$ cat src/rtl/controlador_conversion_bcd.sv
// Serial binary-to-BCD converter using the double-dabble (shift-and-add-3) algorithm.
// One bit is processed per clock; the four BCD digits are registered and update only on completion.
module controlador_conversion_bcd #(
  parameter int unsigned ANCHO = 10
) (
  input  logic             clk,
  input  logic             reset,
  input  logic             Inicio,
  input  logic [ANCHO-1:0] N_Binario,
  output logic             Ocupado,
  output logic             Listo,
  output logic [3:0]       Millares,
  output logic [3:0]       Centenas,
  output logic [3:0]       Decenas,
  output logic [3:0]       Unidades
);

  localparam int unsigned CntW = $clog2(ANCHO + 1);

  typedef enum logic {
    Reposo,
    Convertir
  } estado_e;

  estado_e          estado_q, estado_d;
  logic [ANCHO-1:0] shift_q, shift_d;
  logic [15:0]      scratch_q, scratch_d;
  logic [CntW-1:0]  cnt_q, cnt_d;
  logic             ocupado_q, ocupado_d;
  logic             listo_q, listo_d;
  logic [15:0]      bcd_q, bcd_d;

  logic [15:0]      corregido;
  logic [15:0]      desplazado;

  // All four digits are corrected in parallel before the shift.
  always_comb begin
    corregido = scratch_q;
    for (int i = 0; i < 4; i++) begin
      if (scratch_q[4*i +: 4] >= 4'd5) begin
        corregido[4*i +: 4] = scratch_q[4*i +: 4] + 4'd3;
      end
    end
  end

  assign desplazado = {corregido[14:0], shift_q[ANCHO-1]};

  always_comb begin
    estado_d  = estado_q;
    shift_d   = shift_q;
    scratch_d = scratch_q;
    cnt_d     = cnt_q;
    ocupado_d = ocupado_q;
    listo_d   = 1'b0;
    bcd_d     = bcd_q;

    case (estado_q)
      Reposo: begin
        if (Inicio) begin
          shift_d   = N_Binario;
          scratch_d = '0;
          cnt_d     = CntW'(ANCHO);
          ocupado_d = 1'b1;
          estado_d  = Convertir;
        end
      end
      Convertir: begin
        scratch_d = desplazado;
        shift_d   = shift_q << 1;
        cnt_d     = cnt_q - CntW'(1);
        // Last step: publish the freshly shifted scratch directly.
        if (cnt_q == CntW'(1)) begin
          bcd_d     = desplazado;
          listo_d   = 1'b1;
          ocupado_d = 1'b0;
          estado_d  = Reposo;
        end
      end
      default: begin
        estado_d  = Reposo;
        ocupado_d = 1'b0;
      end
    endcase
  end

  always_ff @(posedge clk or negedge reset) begin
    if (!reset) begin
      estado_q  <= Reposo;
      shift_q   <= '0;
      scratch_q <= '0;
      cnt_q     <= '0;
      ocupado_q <= 1'b0;
      listo_q   <= 1'b0;
      bcd_q     <= '0;
    end else begin
      estado_q  <= estado_d;
      shift_q   <= shift_d;
      scratch_q <= scratch_d;
      cnt_q     <= cnt_d;
      ocupado_q <= ocupado_d;
      listo_q   <= listo_d;
      bcd_q     <= bcd_d;
    end
  end

  assign Ocupado  = ocupado_q;
  assign Listo    = listo_q;
  assign Millares = bcd_q[15:12];
  assign Centenas = bcd_q[11:8];
  assign Decenas  = bcd_q[7:4];
  assign Unidades = bcd_q[3:0];

endmodule

$ cat config.mk
export PLATFORM = asap7
export DESIGN_NAME = controlador_conversion_bcd
export DESIGN_NICKNAME = d
export VERILOG_FILES = /design/src/rtl/controlador_conversion_bcd.sv
export SDC_FILE = /design/constraint.sdc
export NUM_CORES = 1
export LEC_CHECK = 0
export CAP_MARGIN = 10
export CORE_MARGIN = 1
export CORE_UTILIZATION = 35
export CORNER = WC
export DETAILED_ROUTE_END_ITERATION = 8
export DONT_BUFFER_PORTS = 1
export GPL_ROUTABILITY_DRIVEN = 0
export PLACE_DENSITY_LB_ADDON = 0.12
export SLEW_MARGIN = 20
export SYNTH_ARGS = -nofsm -noshare
export SYNTH_HDL_FRONTEND = slang
export SYNTH_SLANG_ARGS = --single-unit
export TNS_END_PERCENT = 30
$ cat constraint.sdc
# times in ps, capacitances in fF
create_clock -name clk -period 327 [get_ports clk]
set_clock_uncertainty 15 [all_clocks]
set_input_delay 65.4 -clock clk [delete_from_list [all_inputs] [get_ports clk]]
set_output_delay 65.4 -clock clk [all_outputs]
set_load 2 [all_outputs]
After elaboration in Yosys (flattened, before gate mapping)

Index checks and enable logic that the tools add are counted.

Word-level logic and storage cells: 40
Bits in registers: 49
Output and inout bits: 18

Add/sub/neg operators: 5
Reductions and logical operators: 2
Magnitude comparators: 4
Equal/unequal tests: 3
Muxes and demuxes: 18
Bitwise operators: 1

Operators with widths:

| cell                | number |
|---|---|
| $pmux 16 s2         | 1 |
| $pmux 10 s2         | 1 |
| $ge 4x3->1 const B  | 4 |
| $mux 16             | 1 |
| $mux 4              | 4 |
| $add 4x2->4 const B | 3 |
| $mux 10             | 1 |
| $pmux 4 s2          | 1 |
| $mux 1              | 6 |
| $eq 4x1->1 const B  | 1 |
| $pmux 1 s2          | 2 |
| $reduce_and 2->1    | 2 |
| $sub 4x1->4 const B | 1 |
| $add 3x2->3 const B | 1 |
| $mux 3              | 1 |
| $ne 2x1->1 const B  | 1 |
| $ne 2x2->1 const B  | 1 |
| $not 1->1           | 1 |

Logic depth before layout (Yosys ltp)

Gate-level depths: netlist of the first run.

Depth after elaboration: 3
Gate-level depth with buffers: 7
Gate-level depth less buffers: 5

Least setup slack after synthesis of the first run

No wires, ideal clock.

Kind: register to register
Start: register cnt_q[1]
End: register bcd_q[5]
Stages on the path, launching flop included: 8
Data arrival time: 304.9 ps
Period minus slack after synthesis: 357.1 ps
Path slack: -30.1 ps
Buffers on the path: 2
Cells stage by stage: DFFASRHQNx1 > NAND2x1 > OR4x1 > BUFx6f > INVx5 > BUFx12f > AND2x2 > AOI21x1

Cells in the longest elaborated chain, start to end: 2

RTL lines:

| item                              | RTL line | text |
|---|---|---|
| from (decl)                       | 28       | `logic [CntW-1:0] cnt_q, cnt_d;` |
| from (signal assigned)            | 99       | `cnt_q <= cnt_d;` |
| $eq 4x1->1                        | 72       | `if (cnt_q == CntW'(1)) begin` |
| $reduce_and 2->1 (no source line) | --       |  |
| to (signal assigned)              | 94       | `bcd_q <= '0;` |
| to (signal assigned)              | 102      | `bcd_q <= bcd_d;` |
| to (decl)                         | 31       | `logic [15:0] bcd_q, bcd_d;` |

No other way between the ends.
A chain may end at the register's enable or synchronous reset.

Final worst setup path of the first run

Start: register cnt_q[2]
End: register bcd_q[11]

The elaborated chain is that of the path after synthesis.

==> flow_summary_export.csv, run 1 <==
group,metric,value,unit
route,routedWlPerCell,1.621,um
clock_network,cts-root-buf,"BUFx2",
outcome,status,"complete, but fails checks",
clock_network,cts_tree,"built",
sta,drv_slew,0,
floorplan,start_util,36.12,%
floorplan,die-area,150.2,um^2
floorplan,die_y,12.26,um
grt,grt_pass1_wl,1153,um
sta,grt_setup_unrepaired,"yes",
logic_synthesis,ys_seq_elements,49,
grt,track_usage,5.964,%
finish,fillers,565,
worst_setup_path,worstSetupPathType,"flip-flop to flip-flop",
finish,layout.nets,361,
logic_synthesis,synth_most_common_cell,"DFFASRHQNx1",
worst_hold_path,hold_path.class,"primary input to flip-flop",
logic_synthesis,ys_async_sr_fraction,100.0,%
worst_hold_path,hold_start,"N_Binario[2]",
logic_synthesis,yosysWarnings,1,
sta,setup_ws,-25.85,ps
logic_synthesis,yosysTopAreaCellShare,50.44,%
sta,slew-limit-headroom,55.86,%
worst_setup_path,crit_required,371,ps
sta,setup_violations,17,
floorplan,top_level_ports,31,
worst_setup_path,crit_start,"cnt_q[2]$_DFFE_PN0P_",
logic_synthesis,netlist_instances,247,
logic_synthesis,syn_area,36.83,um^2
placement,portBuffers,0,
route,viasPerCell,5.934,
route,drt_iter0_markers,69,
worst_setup_path,start_kind,"flip-flop",
finish,fin_cells,422,
placement,dpl_worst_slack,-17.33,ps
worst_setup_path,arrival,397,ps
worst_setup_path,regToRegStartpoint,"cnt_q[2]$_DFFE_PN0P_",
sta,period_share,107.9,%
finish,layout-drive-gt1-share,36.21,%
floorplan,fp-row-count,37,
logic_synthesis,synth_cell_types,28,
logic_synthesis,synth_area_leader_cell,"DFFASRHQNx1",
logic_synthesis,synth_common_cells,"49 x DFFASRHQNx1, 31 x INVx1, 26 x NAND2x1",
sta,hold_viol,0,
clock_network,cts_max_path_buffers,2,
route,ant_nets,0,
clock_network,cts.sinks,49,
sta,clock.fmax,2.834,GHz
finish,num_antenna_cells,0,
finish,ff_latch_area,18.57,um^2
route,wirelength,684,um
sta,tightestPinTransition,141.3,ps
worst_setup_path,crit_path_end_kind,"flip-flop",
finish,syn_to_final_growth,27.36,%
route,drt-pass1-iter-count,2,
worst_setup_path,cp_max_fo,6,
placement,place_inst,391,
logic_synthesis,synthFlopType,"DFFASRHQNx1",
pwr,powerDensity,17040,nW/um^2
grt,first_global_vias,2371,
pwr,peakVddDrop,0.005803,V
floorplan,fp.dieW,12.26,um
clock_network,cts_made_buffers,5,
logic_synthesis,syn_area_per_cell,0.1491,um^2
clock_network,clk_pin_slew,64,ps
logic_synthesis,synth_area_leaders,"DFFASRHQNx1 50%, AOI21x1 7.0%, NAND2x1 6.2%",
finish,multi_input_area,15.47,um^2
route,via_count,2504,
outcome,failed_checks,"setup timing",
sta,finalCriticalPeriod,352.8,ps
floorplan,core-area,102.0,um^2
sta,setup-tns-final,-301.3,ps
grt,grt_remaining_overflow,0,
clock_network,clkLatencyLatePin,85,ps
pwr,power.leakage,477.4,nW
logic_synthesis,yosysSeqAreaShare,50.44,%
grt,grt_max_degree,50,
route,post-route-drc-count,0,
clock_network,h-tree-depth,2,
placement,dp.final_hpwl,482.4,um
pwr,fin_total_pwr,799.3,uW
run,maxCapViolations,0,
stage by stage:
step	hold WS, ps	util [%]	cell area (um^2)
finish	9.748	46.00	46.90
global route	2.148	46.00	46.90
CTS	4.745	45.19	46.07
detailed placement	23.84	42.23	43.05
global placement	23.90	42.23	43.05
floorplan	22.15	-	38.93
registers in the layout (all words and copies together) (netlist names):
register,flops
scratch_q,16
bcd_q,16
shift_q,10
cnt_q,4
Ocupado,1
estado_q,1
Listo,1
layout by cell type, fill, tap and decap left out, drive strengths merged, types with 2 or more instances in the layout:
master | Yosys | routed
OAI21 | 3 | 3
OA211 | 16 | 16
AOI21 | 22 | 22
AO21 | 23 | 23
OA21 | 8 | 8
AO32 | 3 | 3
AND2 | 16 | 16
INV | 33 | 34
NAND2 | 26 | 26
AND3 | 5 | 5
XNOR2 | 3 | 3
OR3 | 7 | 7
OAI22 | 8 | 8
DFFASRHQN | 49 | 49
TIEHI | 1 | 49
NOR2 | 2 | 2
BUF | 17 | 69
power breakdown:
part | leakage [nW] | internal [mW] | switching (mW)
Clock | 8.96 | 0.0227 | 0.0416
Sequential | 115 | 0.235 | 0.0488
Combinational | 353 | 0.238 | 0.213
Total | 477 | 0.495 | 0.303
cells by family (layout without fill, tap and decap cells):
kind of cell | count (synthesis) | after routing | synth area share, %
and+or+nand+nor | 59 | 59 | 14.09
DFF | 49 | 49 | 50.44
buffers and inverters | 50 | 103 | 8.432
AOI/OAI and AO/OA | 84 | 84 | 25.18
other | 1 | 49 | 0.1188
xor gates and xnor gates | 4 | 4 | 1.742
path summary, 6_finish.rpt:
check	slack (ps)	cells after the start	to
min reg2reg	64	1	shift_q[5]$_DFFE_PN0P_
min	10	4	shift_q[2]$_DFFE_PN0P_
max	-26	5	bcd_q[11]$_DFFE_PN0P_
max in group asynchronous	231	3	bcd_q[14]$_DFFE_PN0P_
min in group asynchronous	10	3	bcd_q[3]$_DFFE_PN0P_
max reg2reg	-26	5	bcd_q[11]$_DFFE_PN0P_
area by class of cell:
| class | count | share of cell area [%] |
|---|---|---|
| clock buffer | 7 | 1.306 |
| inverter | 33 | 3.419 |
| multi-input combinational | 147 | 32.98 |
| sequential | 49 | 39.60 |
| tap | 74 | 4.601 |
| tie | 49 | 4.569 |
| timing repair buffer | 62 | 13.40 |
| timing repair inverter | 1 | 0.1243 |
worst max-delay path, stage by stage, from the launching register on:
cell,delay (ps)
DFFASRHQNx1,100
INVx1,21
OR4x2,95
BUFx6f,45
NAND2x2,16
OA21x2,34
routing by layer:
| layer | share of wire, % | track usage, % | wire length (um) | vias up |
|---|---|---|---|---|
| M7 | 0 | 0 | 0 | - |
| M6 | 0 | 0 | 0 | 0 |
| M5 | 2.9 | 1.797 | 20 | 0 |
| M4 | 6.3 | 1.898 | 43 | 22 |
| M3 | 48 | 11.62 | 328 | 82 |
| M2 | 43 | 13.97 | 291 | 1428 |
| M1 | - | - | - | 972 |
timing repair:
action	4_1_cts	5_1_grt
hold buffers	15	0
endpoints found under the setup margin	29	47
endpoints found under the hold margin	64	0
pin swaps	2	7
gates cloned	1	0
setup buffers	5	3
(Power assumes the default switching activity.)
==> inputs of run 2 (changes only) <==
- SKIP_CTS_REPAIR_TIMING: not set -> 1
==> run 2 against run 1 <==
  * The run still ends with setup timing unresolved
  * Sequential share of layout area rose by 0.77 points
  * Core utilization fell by 0.87 points
  * Register-to-register slack improved by 10 ps
  * Via count fell by 1.6%
  * Critical path depth did not move
  * Total power fell by 2.3%
  * Largest power group unchanged
  * Highest routed layer unchanged
==> flow_summary_export.csv, run 2 (same netlist as run 1, synthesis figures left out) <==
group,metric,value,unit
outcome,status,"complete, but fails checks",
outcome,failed_checks,"setup timing",
sta,setup_ws,-15.39,ps
route,wirelength,667,um
clock_network,clkLatencyLatePin,84,ps
finish,num_antenna_cells,0,
floorplan,top_level_ports,31,
pwr,powerDensity,16970,nW/um^2
clock_network,h-tree-depth,2,
placement,dp.final_hpwl,482.4,um
placement,portBuffers,0,
worst_setup_path,crit_required,372,ps
sta,tightestPinTransition,142.1,ps
floorplan,core-area,102.0,um^2
floorplan,die-area,150.2,um^2
sta,period_share,104.7,%
grt,track_usage,5.748,%
route,wl_m3,317,um
sta,finalCriticalPeriod,342.4,ps
floorplan,fp-row-count,37,
finish,syn_to_final_growth,24.94,%
clock_network,cts_tree,"built",
pwr,power.leakage,447.5,nW
placement,dpl_worst_slack,-17.33,ps
worst_hold_path,hold_path.class,"primary input to flip-flop",
worst_setup_path,crit_path_end_kind,"flip-flop",
sta,clock.fmax,2.921,GHz
finish,layout.nets,358,
sta,worst_hold_slack,8.854,ps
finish,fin_area,46.01,um^2
finish,layout-drive-gt1-share,35.07,%
route,drt-pass1-iter-count,3,
sta,hold_viol,0,
clock_network,cts_max_path_buffers,2,
grt,first_global_vias,2239,
floorplan,fp.dieW,12.26,um
floorplan,die_y,12.26,um
route,post-route-drc-count,0,
sta,drv_slew,0,
worst_setup_path,arrival,387,ps
finish,final_cell_mix,"49 x DFFASRHQNx1, 49 x TIEHIx1, 46 x BUFx2",
placement,place_area,43.05,um^2
route,wl_m4,39,um
route,highest_layer,"M5",
grt,grt_pass1_wl,1109,um
finish,top_regs,"bcd_q x16, scratch_q x16, shift_q x10",
clock_network,cts.sinks,49,
route,via_count,2465,
route,drt_iter0_markers,70,
grt,grt_remaining_overflow,0,
finish,fin_cells,419,
run,maxCapViolations,0,
placement,place_inst,391,
route,wirelength_m2,289,um
sta,setup-tns-final,-213.1,ps
sta,grt_setup_unrepaired,"yes",
clock_network,cts-root-buf,"BUFx2",
route,viasPerCell,5.883,
grt,grt_max_degree,50,
route,routedWlPerCell,1.592,um
worst_setup_path,worstSetupPathType,"flip-flop to flip-flop",
worst_setup_path,cp_max_fo,6,
clock_network,clk_pin_slew,65,ps
sta,setup_violations,20,
worst_setup_path,start_kind,"flip-flop",
clock_network,cts_made_buffers,5,
floorplan,start_util,36.12,%
route,ant_nets,0,
sta,slew-limit-headroom,55.59,%
pwr,peakVddDrop,0.005695,V
## run 2: stage by stage
step                power (mW)  utilization, %
finish                  0.7809           45.13
detailed placement      0.6946           42.23
CTS                     0.7581           42.83
global placement        0.6925           42.23
global route            0.8183           45.13
floorplan               0.6177               -
## run 2: path summary, 6_finish.rpt
path / from / to / slack (ps) / cells after the start
worst max-delay path: cnt_q[2]$_DFFE_PN0P_ / bcd_q[11]$_DFFE_PN0P_ / -15 / 5
worst min-delay path: N_Binario[2] / shift_q[2]$_DFFE_PN0P_ / 9 / 4
worst max register to register: cnt_q[2]$_DFFE_PN0P_ / bcd_q[11]$_DFFE_PN0P_ / -15 / 5
worst min register to register: shift_q[4]$_DFFE_PN0P_ / shift_q[5]$_DFFE_PN0P_ / 64 / 1
max in group asynchronous: reset / cnt_q[0]$_DFFE_PN0P_ / 237 / 3
min in group asynchronous: reset / bcd_q[3]$_DFFE_PN0P_ / 17 / 3
## run 2: power by group
part	total (mW)	internal, mW	leakage, nW	switching (mW)
combinational	0.433	0.225	323	0.208
clock	0.0646	0.0227	8.96	0.0419
sequential	0.283	0.235	115	0.0477
## run 2: layout make-up
cell class	instances	area, um^2
fillers	559	55.94
well taps	74	2.158
inverters	33	1.575
flip-flops and latches	49	18.57
clock buffers	7	0.6124
tie cells	49	2.143
multi-input cells	147	15.35
repair buffers	60	5.599
## run 2: critical path, cell delays in order, from the launching register on
cell         delay (ps)
DFFASRHQNx1         100
INVx1                20
OR4x2                88
BUFx6f               42
NAND2x2              16
OA21x2               33
## run 2: routing by layer
layer  global-route usage, %  up-vias
M4                     1.925       22
M7                         0        -
M2                     13.43     1396
M1                         -      966
M6                         0        0
M5                     1.769        0
M3                     11.13       81
==> inputs of run 3 (changes only) <==
- PLACE_DENSITY: not set -> 0.57
- PLACE_DENSITY_LB_ADDON: 0.12 -> not set
==> run 3 against run 2 <==
  * The run still ends with setup timing unresolved
  * Combinational power down 2%
  * Non-clock buffer count down 1
  * Clock power down 3%
  * Die area unchanged
  * Sequential power about the same
  * Critical path depth unchanged
  * Cell area down 0.63%
  * Sequential share of layout area up 0.26 points
  * Fmax down 1.4%
  * First-iteration DRC count up 10%
  * Core utilization down 0.29 points
  * Critical path type unchanged
==> flow_summary_export.csv, run 3 (same netlist as run 1, synthesis figures left out) <==
group,metric,value,unit
grt,first_global_vias,2249,
route,viasPerCell,5.821,
pwr,power.leakage,438.8,nW
clock_network,cts_made_buffers,5,
grt,track_usage,5.445,%
floorplan,fp-row-count,37,
finish,final_cell_mix,"49 x DFFASRHQNx1, 49 x TIEHIx1, 49 x BUFx2",
pwr,fin_total_pwr,770.3,uW
grt,grt_remaining_overflow,0,
route,wirelength,643,um
sta,drv_slew,0,
clock_network,cts-root-buf,"BUFx2",
worst_setup_path,crit_path_max_incr_delay,101,ps
finish,layout-drive-gt1-share,35.07,%
route,post-route-drc-count,0,
worst_setup_path,critPathSlowestCell,"DFFASRHQNx1",
grt,grt_max_degree,50,
finish,num_antenna_cells,0,
route,routedWlPerCell,1.535,um
sta,clock.fmax,2.880,GHz
route,via_count,2439,
sta,tightestPinTransition,143.5,ps
sta,finalCriticalPeriod,347.3,ps
placement,dp.final_hpwl,466,um
floorplan,die_y,12.26,um
worst_setup_path,arrival,391,ps
worst_hold_path,hold_path.class,"primary input to flip-flop",
clock_network,clk_pin_slew,72,ps
worst_setup_path,cp_max_fo,12,
sta,worst_hold_slack,8.180,ps
finish,fin_util,44.84,%
route,ant_nets,0,
sta,hold_viol,0,
outcome,status,"complete, but fails checks",
worst_setup_path,crit_chain,"INVx1 > OR4x1 > BUFx6f > AND2x2 > AOI21x1",
worst_setup_path,crit_required,371,ps
run,maxCapViolations,0,
worst_setup_path,crit_path_end_kind,"flip-flop",
floorplan,fp.dieW,12.26,um
clock_network,clkLatencyLatePin,86,ps
route,drt-pass1-iter-count,2,
worst_setup_path,start_kind,"flip-flop",
floorplan,top_level_ports,31,
outcome,failed_checks,"setup timing",
worst_setup_path,worst-path-buf-inv,2,
clock_network,h-tree-depth,2,
sta,grt_setup_unrepaired,"yes",
clock_network,cts.sinks,49,
finish,layout.nets,357,
route,drt_iter0_markers,77,
finish,top_regs,"bcd_q x16, scratch_q x16, shift_q x10",
clock_network,cts_max_path_buffers,2,
sta,period_share,106.2,%
floorplan,start_util,36.12,%
placement,portBuffers,0,
clock_network,cts_tree,"built",
pwr,powerDensity,16850,nW/um^2
finish,syn_to_final_growth,24.15,%
sta,slew-limit-headroom,55.16,%
pwr,peakVddDrop,0.004744,V
floorplan,core-area,102.0,um^2
worst_setup_path,worstSetupPathType,"flip-flop to flip-flop",
sta,setup_violations,19,
worst_setup_path,cpLargestDelayFamily,"simple AND/OR/NAND/NOR gates",
grt,grt_pass1_wl,1072,um
sta,setup_ws,-20.25,ps
floorplan,die-area,150.2,um^2
run 3: cell count changes in the layout (fill, tap and decap cells not counted), sizes merged:
cell / change
INV: +2
BUF: -2
run 3: layout make-up:
type	count	area [um^2]
Clock inverter	2	0.1750
Timing Repair Buffer	59	5.468
Clock buffer	6	0.4374
Sequential cell	49	18.57
Tie cell	49	2.143
Inverter	33	1.604
Multi-Input combinational cell	147	15.16
Fill cell	564	56.24
Tap cell	74	2.158
run 3: through the flow:
stage	TNS (ps)	instance area (um^2)	instances	worst slack, ps
after floorplan	-225.4	38.93	295	-23.37
after global placement	-64.64	43.08	391	-6.326
after detailed placement	-112.8	43.08	391	-10.94
after CTS	-324.8	43.70	399	-23.93
after global routing	-439.3	45.72	419	-30.46
final	-267.1	45.72	419	-20.25
run 3: layer usage:
layer / global-route usage, % / up-vias / routed length [um]
M7: 0 / - / 0
M6: 0 / 0 / 0
M5: 1.465 / 0 / 18
M4: 1.684 / 18 / 57
M3: 10.49 / 114 / 307
M2: 13.08 / 1342 / 260
M1: - / 965 / -
run 3: power by group:
part	internal (mW)	switching (mW)
sequential	0.235	0.0464
clock	0.0174	0.0454
combinational	0.217	0.208
run 3: worst paths after layout:
kind	startpoint	endpoint	slack [ps]	cells past startpoint
min in group asynchronous	reset	bcd_q[5]$_DFFE_PN0P_	8	3
max in group asynchronous	reset	shift_q[7]$_DFFE_PN0P_	236	3
max	cnt_q[2]$_DFFE_PN0P_	bcd_q[13]$_DFFE_PN0P_	-20	5
min	N_Binario[9]	shift_q[9]$_DFFE_PN0P_	8	4
min reg2reg	shift_q[7]$_DFFE_PN0P_	shift_q[8]$_DFFE_PN0P_	58	1
max reg2reg	cnt_q[2]$_DFFE_PN0P_	bcd_q[13]$_DFFE_PN0P_	-20	5
run 3: tightest hold or removal path, cell delays in order:
cell	delay, ps
BUFx2	23
NAND2x1	13
OA211x2	34
AOI21x1	11
